==> config.mk <==
export PLATFORM = ihp-sg13g2
export DESIGN_NAME = sddr_port_arbiter
export DESIGN_NICKNAME = d
export VERILOG_FILES = /design/src/rtl/sddr_port_arbiter.sv
export SDC_FILE = /design/constraint.sdc
export NUM_CORES = 1
export LEC_CHECK = 0
export BUFFER_PORTS_ARGS = -buffer_cell sg13g2_buf_2
export CORE_UTILIZATION = 30
export DETAILED_ROUTE_END_ITERATION = 6
export RECOVER_POWER = 25
export SKIP_LAST_GASP = 1
export SLEW_MARGIN = 10
export SYNTH_ARGS = -nofsm -noshare
export SYNTH_HDL_FRONTEND = slang
export SYNTH_SLANG_ARGS = --single-unit
==> constraint.sdc <==
create_clock -name cpu_clock_i -period 1.62 [get_ports cpu_clock_i]
set_clock_uncertainty 0.15 [all_clocks]
set_input_delay 0.162 -clock cpu_clock_i [delete_from_list [all_inputs] [get_ports cpu_clock_i]]
set_output_delay 0.162 -clock cpu_clock_i [all_outputs]
set_load 0.02 [all_outputs]
==> src/rtl/sddr_port_arbiter.sv <==
// Round-robin arbiter sharing the DDR controller data command/response port among NUM_PORTS requesters.
// Optional macro SDDR_ARB_PORT0_PRIORITY_EN gives port 0 fixed top priority over the round-robin ports.
module sddr_port_arbiter #(
    parameter int NUM_PORTS     = 3,
    parameter int ADDRESS_BITS  = 27,
    parameter int CMD_DATA_BITS = 128
) (
    input  logic                               cpu_clock_i,
    input  logic                               reset_n_i,
    input  logic [NUM_PORTS-1:0]               req_valid_i,
    input  logic [NUM_PORTS*ADDRESS_BITS-1:0]  req_address_i,
    input  logic [NUM_PORTS-1:0]               req_write_i,
    input  logic [NUM_PORTS*CMD_DATA_BITS-1:0] req_data_i,
    output logic [NUM_PORTS-1:0]               req_ack_o,
    output logic [NUM_PORTS-1:0]               rsp_valid_o,
    output logic [CMD_DATA_BITS-1:0]           rsp_data_o,
    output logic                               data_cmd_valid_o,
    output logic [ADDRESS_BITS-1:0]            data_cmd_address_o,
    output logic                               data_cmd_write_o,
    output logic [CMD_DATA_BITS-1:0]           data_cmd_data_o,
    input  logic                               data_cmd_ack_i,
    input  logic                               data_rsp_ready_i,
    input  logic [CMD_DATA_BITS-1:0]           data_rsp_data_i,
    output logic                               busy_o,
    output logic                               rsp_stray_o
);

    localparam int IDX_W = (NUM_PORTS > 1) ? $clog2(NUM_PORTS) : 1;

    typedef enum logic [1:0] {
        ARB_IDLE     = 2'd0,
        ARB_ISSUE    = 2'd1,
        ARB_WAIT_RSP = 2'd2
    } arb_state_e;

    arb_state_e                 state_q,      state_d;
    logic [IDX_W-1:0]           last_grant_q, last_grant_d;
    logic [IDX_W-1:0]           grant_q,      grant_d;
    logic [ADDRESS_BITS-1:0]    addr_q,       addr_d;
    logic                       write_q,      write_d;
    logic [CMD_DATA_BITS-1:0]   data_q,       data_d;
    logic [NUM_PORTS-1:0]       rsp_valid_q,  rsp_valid_d;
    logic [CMD_DATA_BITS-1:0]   rsp_data_q,   rsp_data_d;
    logic                       stray_q,      stray_d;

    logic                       pick_found;
    logic [IDX_W-1:0]           pick_idx;
    logic [IDX_W-1:0]           cand;
    logic [NUM_PORTS-1:0]       req_ack;

    // Scan starts one past the last winner so every other valid port gets a turn first.
    always_comb begin
        pick_found = 1'b0;
        pick_idx   = '0;
        cand       = '0;
`ifdef SDDR_ARB_PORT0_PRIORITY_EN
        if (req_valid_i[0]) begin
            pick_found = 1'b1;
            pick_idx   = '0;
        end else begin
            for (int k = 1; k <= NUM_PORTS; k++) begin
                cand = IDX_W'((int'(last_grant_q) + k) % NUM_PORTS);
                if (!pick_found && (cand != '0) && req_valid_i[cand]) begin
                    pick_found = 1'b1;
                    pick_idx   = cand;
                end
            end
        end
`else
        for (int k = 1; k <= NUM_PORTS; k++) begin
            cand = IDX_W'((int'(last_grant_q) + k) % NUM_PORTS);
            if (!pick_found && req_valid_i[cand]) begin
                pick_found = 1'b1;
                pick_idx   = cand;
            end
        end
`endif
    end

    always_comb begin
        state_d      = state_q;
        last_grant_d = last_grant_q;
        grant_d      = grant_q;
        addr_d       = addr_q;
        write_d      = write_q;
        data_d       = data_q;
        rsp_valid_d  = '0;
        rsp_data_d   = rsp_data_q;
        stray_d      = stray_q;
        req_ack      = '0;

        if (data_rsp_ready_i && (state_q != ARB_WAIT_RSP)) begin
            stray_d = 1'b1;
        end

        case (state_q)
            ARB_IDLE: begin
                if (pick_found) begin
                    req_ack[pick_idx] = 1'b1;
                    addr_d  = req_address_i[int'(pick_idx)*ADDRESS_BITS +: ADDRESS_BITS];
                    write_d = req_write_i[pick_idx];
                    data_d  = req_data_i[int'(pick_idx)*CMD_DATA_BITS +: CMD_DATA_BITS];
                    grant_d = pick_idx;
`ifdef SDDR_ARB_PORT0_PRIORITY_EN
                    if (pick_idx != '0) begin
                        last_grant_d = pick_idx;
                    end
`else
                    last_grant_d = pick_idx;
`endif
                    state_d = ARB_ISSUE;
                end
            end
            ARB_ISSUE: begin
                // The controller returns nothing for writes, so only reads wait.
                if (data_cmd_ack_i) begin
                    state_d = write_q ? ARB_IDLE : ARB_WAIT_RSP;
                end
            end
            ARB_WAIT_RSP: begin
                if (data_rsp_ready_i) begin
                    rsp_data_d           = data_rsp_data_i;
                    rsp_valid_d[grant_q] = 1'b1;
                    state_d              = ARB_IDLE;
                end
            end
            default: begin
                state_d = ARB_IDLE;
            end
        endcase
    end

    always_ff @(posedge cpu_clock_i) begin
        if (!reset_n_i) begin
            state_q      <= ARB_IDLE;
            last_grant_q <= IDX_W'(NUM_PORTS - 1);
            grant_q      <= '0;
            addr_q       <= '0;
            write_q      <= 1'b0;
            data_q       <= '0;
            rsp_valid_q  <= '0;
            rsp_data_q   <= '0;
            stray_q      <= 1'b0;
        end else begin
            state_q      <= state_d;
            last_grant_q <= last_grant_d;
            grant_q      <= grant_d;
            addr_q       <= addr_d;
            write_q      <= write_d;
            data_q       <= data_d;
            rsp_valid_q  <= rsp_valid_d;
            rsp_data_q   <= rsp_data_d;
            stray_q      <= stray_d;
        end
    end

    assign req_ack_o          = req_ack;
    assign rsp_valid_o        = rsp_valid_q;
    assign rsp_data_o         = rsp_data_q;
    assign data_cmd_valid_o   = (state_q == ARB_ISSUE);
    assign data_cmd_address_o = addr_q;
    assign data_cmd_write_o   = write_q;
    assign data_cmd_data_o    = data_q;
    assign busy_o             = (state_q != ARB_IDLE);
    assign rsp_stray_o        = stray_q;

endmodule

==> impl_metrics.py, run 1 <==
metrics = {
    "floorplan": {
        "core-area_sq_mm": 0.0919,
        "nWellTaps": 0,
        "die_w_microns": 339,
        "ios": 896,
        "start_util": 0.303,
        "die_h_microns": 339,
        "floorplan.rows": 80,
        "fp.dieArea_sq_mm": 0.115,
    },
    "setup_path": {
        "startpoint_type": "flop",
        "crit_chain": "nor2b_1 -> a221oi_1 -> buf_4 -> buf_2 -> buf_4 -> buf_8 -> mux2_1 -> nand2_1 -> o21ai_1",
        "worstRegToRegCells": 9,
        "arrival_ns": 1.60,
        "cpMostUsedCell": "buf_4",
        "cpMaxStageDelayCell": "buf_4",
        "critPathCaptureType": "flop",
        "worstPathRequired_ns": 1.62,
        "cpPeakStageDelay_ns": 0.20,
        "path_max_fanout": 7,
        "worstSetupPathType": "flop to flop",
    },
    "layout": {
        "fillers": 4570,
        "diodes": 0,
        "finish.utilization": 0.537,
        "area_growth_pct": 77.3,
        "nNetsFinal": 3819,
        "fin_area_sq_mm": 0.0493,
        "drive_gt1_frac": 0.316,
        "instances_no_fill": 3218,
    },
    "synth": {
        "ys_types": 29,
        "yosys_register_bits": 293,
        "synth_top_cell_by_area": "dfrbpq_1",
        "synth_top_area_frac": 0.516,
        "yosys_warnings": 1,
        "yosysMostFrequentCell": "dfrbpq_1",
        "yosys-top-cells-count": "293 x dfrbpq_1, 284 x mux2_1, 154 x a22oi_1, 154 x o21ai_1, 129 x and2_1",
        "yosysSeqAreaShare": 0.516,
        "post_synth.cell_area_avg_sq_um": 20.7,
        "synth.area.top_cells": "dfrbpq_1 52%, mux2_1 19%, a22oi_1 6.0%, o21ai_1 5.0%, and2_1 4.2%",
        "netlist_area_sq_mm": 0.0278,
        "synthCells": 1342,
        "synthFlopType": "dfrbpq_1",
    },
    "timing": {
        "finalCritPeriodShare": 0.989,
        "fanout_violations": 0,
        "hold_viol_final": 0,
        "worst_pin_slew_ns": 0.287,
        "slew_violations": 0,
        "setup_viol": 0,
        "fin_tns_setup_ns": 0,
        "slew_headroom": 0.885,
        "fmax_ghz": 0.624,
        "grt_setup_unrepaired": "yes",
        "period_needed_ns": 1.60,
        "holdWs_ns": 0.0395,
        "worst_slack_ns": 0.0175,
    },
    "routing": {
        "vias": 19300,
        "wire_per_inst_microns": 39.7,
        "drt_wl_total_mm": 128,
        "drt_iter0_drc": 1892,
        "vias_per_cell": 6.00,
        "drc_errors": 0,
        "ant_nets": 0,
        "dr.pass1.iters": 6,
    },
    "cts": {
        "clk_latency_ns": 0.28,
        "h-tree-depth": 3,
        "clk_pin_slew_worst_paths_ns": 0.02,
        "cts_buffer_depth": 3,
        "cts_tree": "done",
        "numClockSinks": 293,
        "ctsRootBufferMaster": "buf_16",
        "cts_buffers": 46,
    },
    "placed_design": {
        "portBuffers": 895,
        "dp_hpwl_mm": 84.6,
        "post_dp_cell_area_sq_mm": 0.0382,
        "gp_congestion": 0.682,
        "placed_cells": 2626,
        "dp_slack_ns": -0.384,
    },
    "pwr": {
        "power.leakage_nw": 3220,
        "pwr_density_cell_mw_per_mm2": 443,
        "finalPower_mw": 21.9,
        "ir_drop_v": 0.00692,
    },
    "global_route": {
        "grt_max_degree": 9,
        "grt_pass1_vias": 19000,
        "grt_overflow_total": 0,
        "track_usage": 0.132,
        "antenna_found_initial": 0,
        "grt_pass1_wl_mm": 168,
    },
    "min_path": {
        "hold_depth": 4,
        "hp-class": "input port to flop",
    },
    "status": {
        "status": "completed",
    },
    "job": {
        "max_cap_viol_count": 0,
    },
}
-- cell families after synthesis --
kind of cell,share of synthesized area
other,0.000261
muxes,0.185
and+or+nand+nor,0.107
AOI/OAI and AO/OA,0.114
DFF,0.516
buffers and inverters,0.0771
-- layout by cell type, fill, tap and decap left out, types with 2 or more instances in the layout --
cell type        n
a21oi_1          5
a221oi_1         2
a22oi_1        154
and2_1         129
buf_1          254
buf_16          51
buf_2          795
buf_4           29
buf_8           44
dfrbpq_1       291
dfrbpq_2         2
dlygate4sd3_1  530
inv_1            5
mux2_1         284
nand2_1         69
nand2_2         89
nand2b_1         4
nand2b_2         2
nand3_1          7
nand4_1          3
nor2_1           4
nor2b_1          6
nor3_1           4
o21ai_1        154
tiehi          293
-- flip-flops by register name (all words and copies together) (netlist names) --
signal,cells
data_cmd_data_o,128
rsp_data_o,128
data_cmd_address_o,27
rsp_valid_o,3
last_grant_q,2
state_q,2
data_cmd_write_o,1
grant_q,1
rsp_stray_o,1
-- worst paths after layout --
check | slack (ns) | from | end
max | 0.02 | last_grant_q[0] | data_cmd_data_o[52]
min | 0.04 | req_data_i[160] | data_cmd_data_o[32]
max reg2reg | 0.02 | last_grant_q[0] | data_cmd_data_o[52]
min reg2reg | 0.12 | grant_q[1] | rsp_valid_o[1]
-- what timing repair did --
item	in CTS	in global routing
gates resized for setup	17	43
setup buffers	7	7
gates cloned	0	0
hold buffers	526	5
endpoints found under the hold margin	290	4
pin swaps	4	7
setup endpoints to repair	90	104
-- routing by layer --
layer,global-route usage,wire [microns],vias up,share of wire
Metal5,0.000884,482,-,0.0038
Metal4,0.0163,11800,72,0.093
Metal3,0.216,57200,1382,0.45
Metal2,0.304,58400,9371,0.46
Metal1,-,-,8495,-
-- worst max-delay path, delay by kind of cell, from the launching register on --
family	cells	cell delay, ns
AO/OA/AOI/OAI	2	0.26
multiplexers	1	0.18
flip-flops	1	0.19
buffers and inverters	4	0.54
AND/OR/NAND/NOR	2	0.15
-- layout make-up --
class	instances	area [sq um]	share of cell area
tie	293	2130	0.0431
sequential	293	14400	0.291
multi-input combinational	923	11300	0.229
inverter	6	34.5	0.000699
timing repair buffer	1653	19200	0.390
clock buffer	50	2250	0.0456
-- where the power goes --
part,internal (mW),switching [mW],total [mW]
sequential,10.5,0.264,10.8
clock,4.44,2.34,6.79
combinational,2.22,2.09,4.31
total,17.2,4.70,21.9
Note: power is estimated with default switching activity, not from simulation.
==> run 2: changes to the inputs <==
- BUFFER_PORTS_ARGS: -buffer_cell sg13g2_buf_2 -> not set
- DONT_BUFFER_PORTS: not set -> 1
- SKIP_LAST_GASP: 1 -> not set
==> run 2 against run 1 <==
  * The run now ends with hold timing, fanout limit, setup timing unresolved
  * Count of clock-buffer cells in the layout stayed put
  * Setup slack worse by 0.062 ns
  * Via count is 13% lower
  * Power is 1.7% lower
  * Wire length is 4.5% lower
  * Fmax is 3.7% lower
  * Global-route usage is 2.5 points lower
  * Cell area is 11% lower
  * Combinational power is 20% lower
  * Largest cell class is now sequential cells
==> impl_metrics.py, run 2 (synthesis gave the netlist of run 1 again) <==
metrics = {
    "min_path": {
        "hp-class": "input port to flop",
        "hold_depth": 3,
        "hold_start": "req_address_i[30]",
        "min_to": "data_cmd_address_o[3]",
    },
    "cts": {
        "ctsRootBufferMaster": "buf_16",
        "cts_buffer_depth": 3,
        "numClockSinks": 293,
        "h-tree-depth": 3,
        "cts_tree": "done",
        "clk_pin_slew_worst_paths_ns": 0.03,
        "cts_buffers": 46,
        "clk_latency_ns": 0.28,
    },
    "setup_path": {
        "critPathCaptureType": "flop",
        "worstSetupPathType": "flop to flop",
        "path_max_fanout": 5,
        "worstPathRequired_ns": 1.57,
        "arrival_ns": 1.62,
        "ff2ff_setup_slack_ns": -0.04,
        "r2r-start": "last_grant_q[0]",
        "r2r_end": "data_cmd_address_o[19]",
        "startpoint_type": "flop",
        "worstRegToRegCells": 8,
    },
    "routing": {
        "ant_nets": 0,
        "drt_wl_total_mm": 122,
        "wire_per_inst_microns": 50.2,
        "wl_metal3_mm": 52.6,
        "wl_metal4_mm": 13.9,
        "drt_iter0_drc": 2147,
        "vias_per_cell": 6.95,
        "vias": 16900,
        "dr.pass1.iters": 5,
        "wl_metal2_mm": 54.7,
        "drc_errors": 0,
    },
    "timing": {
        "fin_tns_setup_ns": -0.181,
        "grt_setup_unrepaired": "yes",
        "setup_viol": 9,
        "holdWs_ns": -0.00807,
        "period_needed_ns": 1.66,
        "slew_headroom": 0.662,
        "fanout_violations": 3,
        "fmax_ghz": 0.601,
        "worst_slack_ns": -0.0448,
        "worst_pin_slew_ns": 0.848,
        "slew_violations": 0,
        "finalCritPeriodShare": 1.03,
        "hold_viol_final": 1,
    },
    "floorplan": {
        "die_w_microns": 339,
        "ios": 896,
        "die_h_microns": 339,
        "start_util": 0.303,
        "nWellTaps": 0,
        "core-area_sq_mm": 0.0919,
        "fp.dieArea_sq_mm": 0.115,
        "floorplan.rows": 80,
    },
    "status": {
        "violations": "hold timing, fanout limit, setup timing",
        "status": "finished, violations left",
    },
    "placed_design": {
        "post_dp_cell_area_sq_mm": 0.0300,
        "dp_hpwl_mm": 73.9,
        "portBuffers": 0,
        "gp_congestion": 0.769,
    },
    "layout": {
        "final_common_cell": "dlygate4sd3_1",
        "nNetsFinal": 3031,
        "fillers": 4576,
        "multi_input_area_sq_mm": 0.0114,
        "final_cell_mix": "610 x dlygate4sd3_1, 293 x tiehi, 292 x dfrbpq_1, 280 x mux2_1",
        "area_growth_pct": 58.0,
        "drive_gt1_frac": 0.119,
        "finish.utilization": 0.478,
        "regArea_sq_mm": 0.0144,
        "fin_area_sq_mm": 0.0439,
    },
    "pwr": {
        "power.leakage_nw": 3550,
        "pwr_density_cell_mw_per_mm2": 489,
        "ir_drop_v": 0.0109,
    },
    "global_route": {
        "grt_pass1_vias": 14300,
        "antenna_found_initial": 2,
        "grt_max_degree": 80,
        "track_usage": 0.107,
        "grt_pass1_wl_mm": 135,
        "grt_overflow_total": 0,
    },
    "job": {
        "max_cap_viol_count": 0,
    },
}
run 2: cell count changes in the layout (fill, tap and decap cells not counted), sizes merged:
cell	previous run	this run
buf	1173	305
antennanp	0	2
dlygate4sd3	530	610
run 2: repair_timing:
| action | CTS | global route |
|---|---|---|
| setup endpoints to repair | 117 | 170 |
| hold endpoints to repair | 291 | 169 |
| resized for setup | 15 | 146 |
| pin swaps | 3 | 50 |
| setup buffers | 7 | 38 |
| hold buffers | 356 | 256 |
run 2: worst max-delay path, stage by stage (launching register included):
cell	delay, ns
dfrbpq_2	0.20
nor2b_2	0.04
buf_1	0.07
o21ai_1	0.14
and4_2	0.29
buf_8	0.13
buf_8	0.09
a22oi_1	0.12
o21ai_1	0.25
run 2: final cells by class:
cell class	count	area share
antenna	2	0.000248
timing repair buffer	865	0.314
sequential	293	0.327
multi-input combinational	923	0.259
inverter	6	0.000743
tie	293	0.0484
clock buffer	50	0.0511
run 2: per-layer routing:
layer	global-route usage	vias to the layer above	part of all wire
Metal2	0.243	8301	0.45
Metal5	0.00262	-	0.0084
Metal1	-	6907	-
Metal4	0.0105	99	0.11
Metal3	0.177	1596	0.43
run 2: worst max path at each step:
| stage | startpoint | to | cells past startpoint |
|---|---|---|---|
| CTS | last_grant_q[0] | data_cmd_data_o[59] | 10 |
| detailed placement | last_grant_q[0] | data_cmd_data_o[59] | 10 |
| global route | last_grant_q[0] | data_cmd_data_o[97] | 10 |
| finish | last_grant_q[0] | data_cmd_address_o[19] | 8 |
| floorplan | last_grant_q[0] | data_cmd_address_o[0] | 9 |
| global placement | last_grant_q[0] | data_cmd_address_o[21] | 8 |
run 2: stage by stage:
| stage | cells | setup WS (ns) | power (mW) | hold slack [ns] |
|---|---|---|---|---|
| floorplan | 1634 | 0.306 | 12.6 | 0.0986 |
| global placement | 1716 | -0.0659 | 13.0 | 0.115 |
| detailed placement | 1720 | -0.236 | 13.1 | 0.124 |
| CTS | 2133 | -0.0136 | 20.4 | -0.121 |
| global route | 2432 | -0.138 | 21.9 | -0.0627 |
| finish | 2432 | -0.0448 | 21.5 | -0.00807 |
run 2: report_power, final:
part / total, mW / internal [mW] / switching [mW]
registers: 11.2 / 10.5 / 0.722
logic: 3.46 / 1.93 / 1.53
clock network: 6.82 / 4.45 / 2.37
total: 21.5 / 16.9 / 4.62
==> run 3: changes to the inputs <==
- CTS_BUF_LIST: not set -> sg13g2_buf_8
==> run 3 against run 2 <==
  * The flow still finishes with violations (hold timing, fanout limit, setup timing)
  * Combinational power decreased by 1%
  * Sequential power about the same
  * Critical path depth increased by 2
  * Fmax decreased by 2.2%
  * Power decreased by 12%
  * Die area unchanged
  * Via count decreased by 0.94%
  * Clock power decreased by 38%
  * Count of clock-buffer cells in the layout decreased by 1
  * Utilization decreased by 1.2 points
  * Setup slack got worse by 0.037 ns
  * Largest power group unchanged
==> impl_metrics.py, run 3 (synthesis gave the netlist of run 1 again) <==
metrics = {
    "status": {
        "status": "finished, violations left",
        "violations": "hold timing, fanout limit, setup timing",
    },
    "setup_path": {
        "critPathCaptureType": "flop",
        "path_max_fanout": 8,
        "cpPeakStageDelay_ns": 0.30,
        "path_buf_inv": 5,
        "startpoint_type": "flop",
        "cpMaxStageDelayCell": "and4_2",
        "cpMostUsedCell": "buf_16",
        "worstSetupPathType": "flop to flop",
        "arrival_ns": 1.69,
        "worstPathRequired_ns": 1.61,
        "crit_chain": "nor2b_2 -> buf_1 -> o21ai_1 -> and4_2 -> buf_16 -> buf_16 -> buf_16 -> buf_16 -> a22oi_1 -> o21ai_1",
        "crit_family": "compound AO/OA/AOI/OAI gates",
    },
    "cts": {
        "h-tree-depth": 3,
        "numClockSinks": 293,
        "ctsRootBufferMaster": "buf_8",
        "cts_buffer_depth": 3,
        "cts_buffers": 46,
        "clk_pin_slew_worst_paths_ns": 0.04,
        "cts_tree": "done",
        "clk_latency_ns": 0.31,
    },
    "pwr": {
        "power.share.combinational": 0.181,
        "pwr_density_cell_mw_per_mm2": 439,
        "power.leakage_nw": 3580,
        "p_int_mw": 14.7,
        "pwr-share-clk": 0.223,
        "finalPower_mw": 18.8,
        "ir_drop_v": 0.00436,
        "switchingPower_mw": 4.17,
        "p_seq_frac": 0.595,
        "power_switching_share": 0.221,
    },
    "floorplan": {
        "core-area_sq_mm": 0.0919,
        "die_w_microns": 339,
        "ios": 896,
        "start_util": 0.303,
        "nWellTaps": 0,
        "die_h_microns": 339,
        "floorplan.rows": 80,
        "fp.dieArea_sq_mm": 0.115,
    },
    "timing": {
        "fmax_ghz": 0.588,
        "period_needed_ns": 1.70,
        "hold_viol_final": 69,
        "worst_pin_slew_ns": 0.619,
        "finalCritPeriodShare": 1.05,
        "slew_violations": 0,
        "worst_slack_ns": -0.0815,
        "grt_setup_unrepaired": "yes",
        "holdWs_ns": -0.141,
        "setup_viol": 10,
        "fanout_violations": 2,
        "slew_headroom": 0.753,
    },
    "global_route": {
        "grt_overflow_total": 0,
        "track_usage": 0.105,
        "grt_max_degree": 138,
        "antenna_found_initial": 3,
        "grt_pass1_vias": 14200,
        "grt_pass1_wl_mm": 133,
    },
    "layout": {
        "area_growth_pct": 54.2,
        "finish.utilization": 0.467,
        "fillers": 4669,
        "instances_no_fill": 2433,
        "fin_area_sq_mm": 0.0429,
        "nNetsFinal": 3030,
        "final_common_cell": "dlygate4sd3_1",
        "final_cell_mix": "615 x dlygate4sd3_1, 293 x tiehi, 292 x dfrbpq_1, 281 x mux2_1",
        "drive_gt1_frac": 0.121,
    },
    "placed_design": {
        "dp_hpwl_mm": 73.9,
        "dp_slack_ns": -0.236,
        "portBuffers": 0,
        "gp_congestion": 0.769,
        "placed_cells": 1720,
        "post_dp_cell_area_sq_mm": 0.0300,
    },
    "routing": {
        "drt_wl_total_mm": 119,
        "vias": 16700,
        "drt_iter0_drc": 1938,
        "dr.pass1.iters": 5,
        "wire_per_inst_microns": 49.1,
        "drc_errors": 0,
        "vias_per_cell": 6.88,
        "ant_nets": 0,
    },
    "job": {
        "max_cap_viol_count": 0,
    },
    "min_path": {
        "hp-class": "input port to flop",
    },
}
run 3: cell count changes in the layout (fill, tap and decap cells not counted), sizes merged:
cell	change
antennanp	+1
buf	-7
dlygate4sd3	+5
inv	+2
run 3: final cells by class:
class                           count  area, sq um  share of cell area
Antenna cell                        3         16.3            0.000381
Clock inverter                      2         12.7            0.000296
Timing Repair Buffer              864        13800               0.322
Tie cell                          293         2130              0.0496
Sequential cell                   293        14400               0.335
Multi-Input combinational cell    923        11400               0.266
Clock buffer                       49         1160              0.0270
Inverter                            6         32.7            0.000762
run 3: worst paths after layout:
check / endpoint / slack [ns] / cells after the start / start
setup / recovery: data_cmd_data_o[59] / -0.08 / 10 / last_grant_q[0]
hold / removal: rsp_data_o[105] / -0.14 / 1 / reset_n_i
setup reg to reg: data_cmd_data_o[59] / -0.08 / 10 / last_grant_q[0]
hold reg to reg: rsp_valid_o[1] / 0.13 / 1 / grant_q[1]
run 3: per-stage QoR:
stage          TNS, ns  hold WS (ns)
2_1_floorplan        0        0.0986
3_3_place_gp     -1.43         0.115
3_5_place_dp     -8.01         0.124
4_1_cts        -0.0243        -0.226
5_1_grt          -4.94       -0.0265
6_report        -0.287        -0.141
run 3: per-layer routing:
metal / vias to the layer above / wire length, microns / global-route usage
Metal1: 6916 / - / -
Metal2: 8258 / 53600 / 0.240
Metal5: - / 1110 / 0.00277
Metal3: 1475 / 52000 / 0.174
Metal4: 95 / 12700 / 0.0113
run 3: power groups by stage:
| stage | sequential, mW | combinational (mW) | clock, mW |
|---|---|---|---|
| final | 11.2 | 3.41 | 4.21 |
| after global routing | 11.2 | 3.55 | 4.50 |
| after CTS | 11.2 | 2.40 | 4.18 |
| after detailed placement | 11.3 | 1.81 | 0 |
| after global placement | 11.3 | 1.77 | 0 |
| after floorplan | 11.0 | 1.53 | 0 |
run 3: repair_timing:
item                       in CTS  in global routing
setup endpoints to repair     111                177
hold endpoints to repair      291                191
pin swaps                       2                 43
hold buffers                  356                262
gates resized for setup        14                148
setup buffers                   6                 40
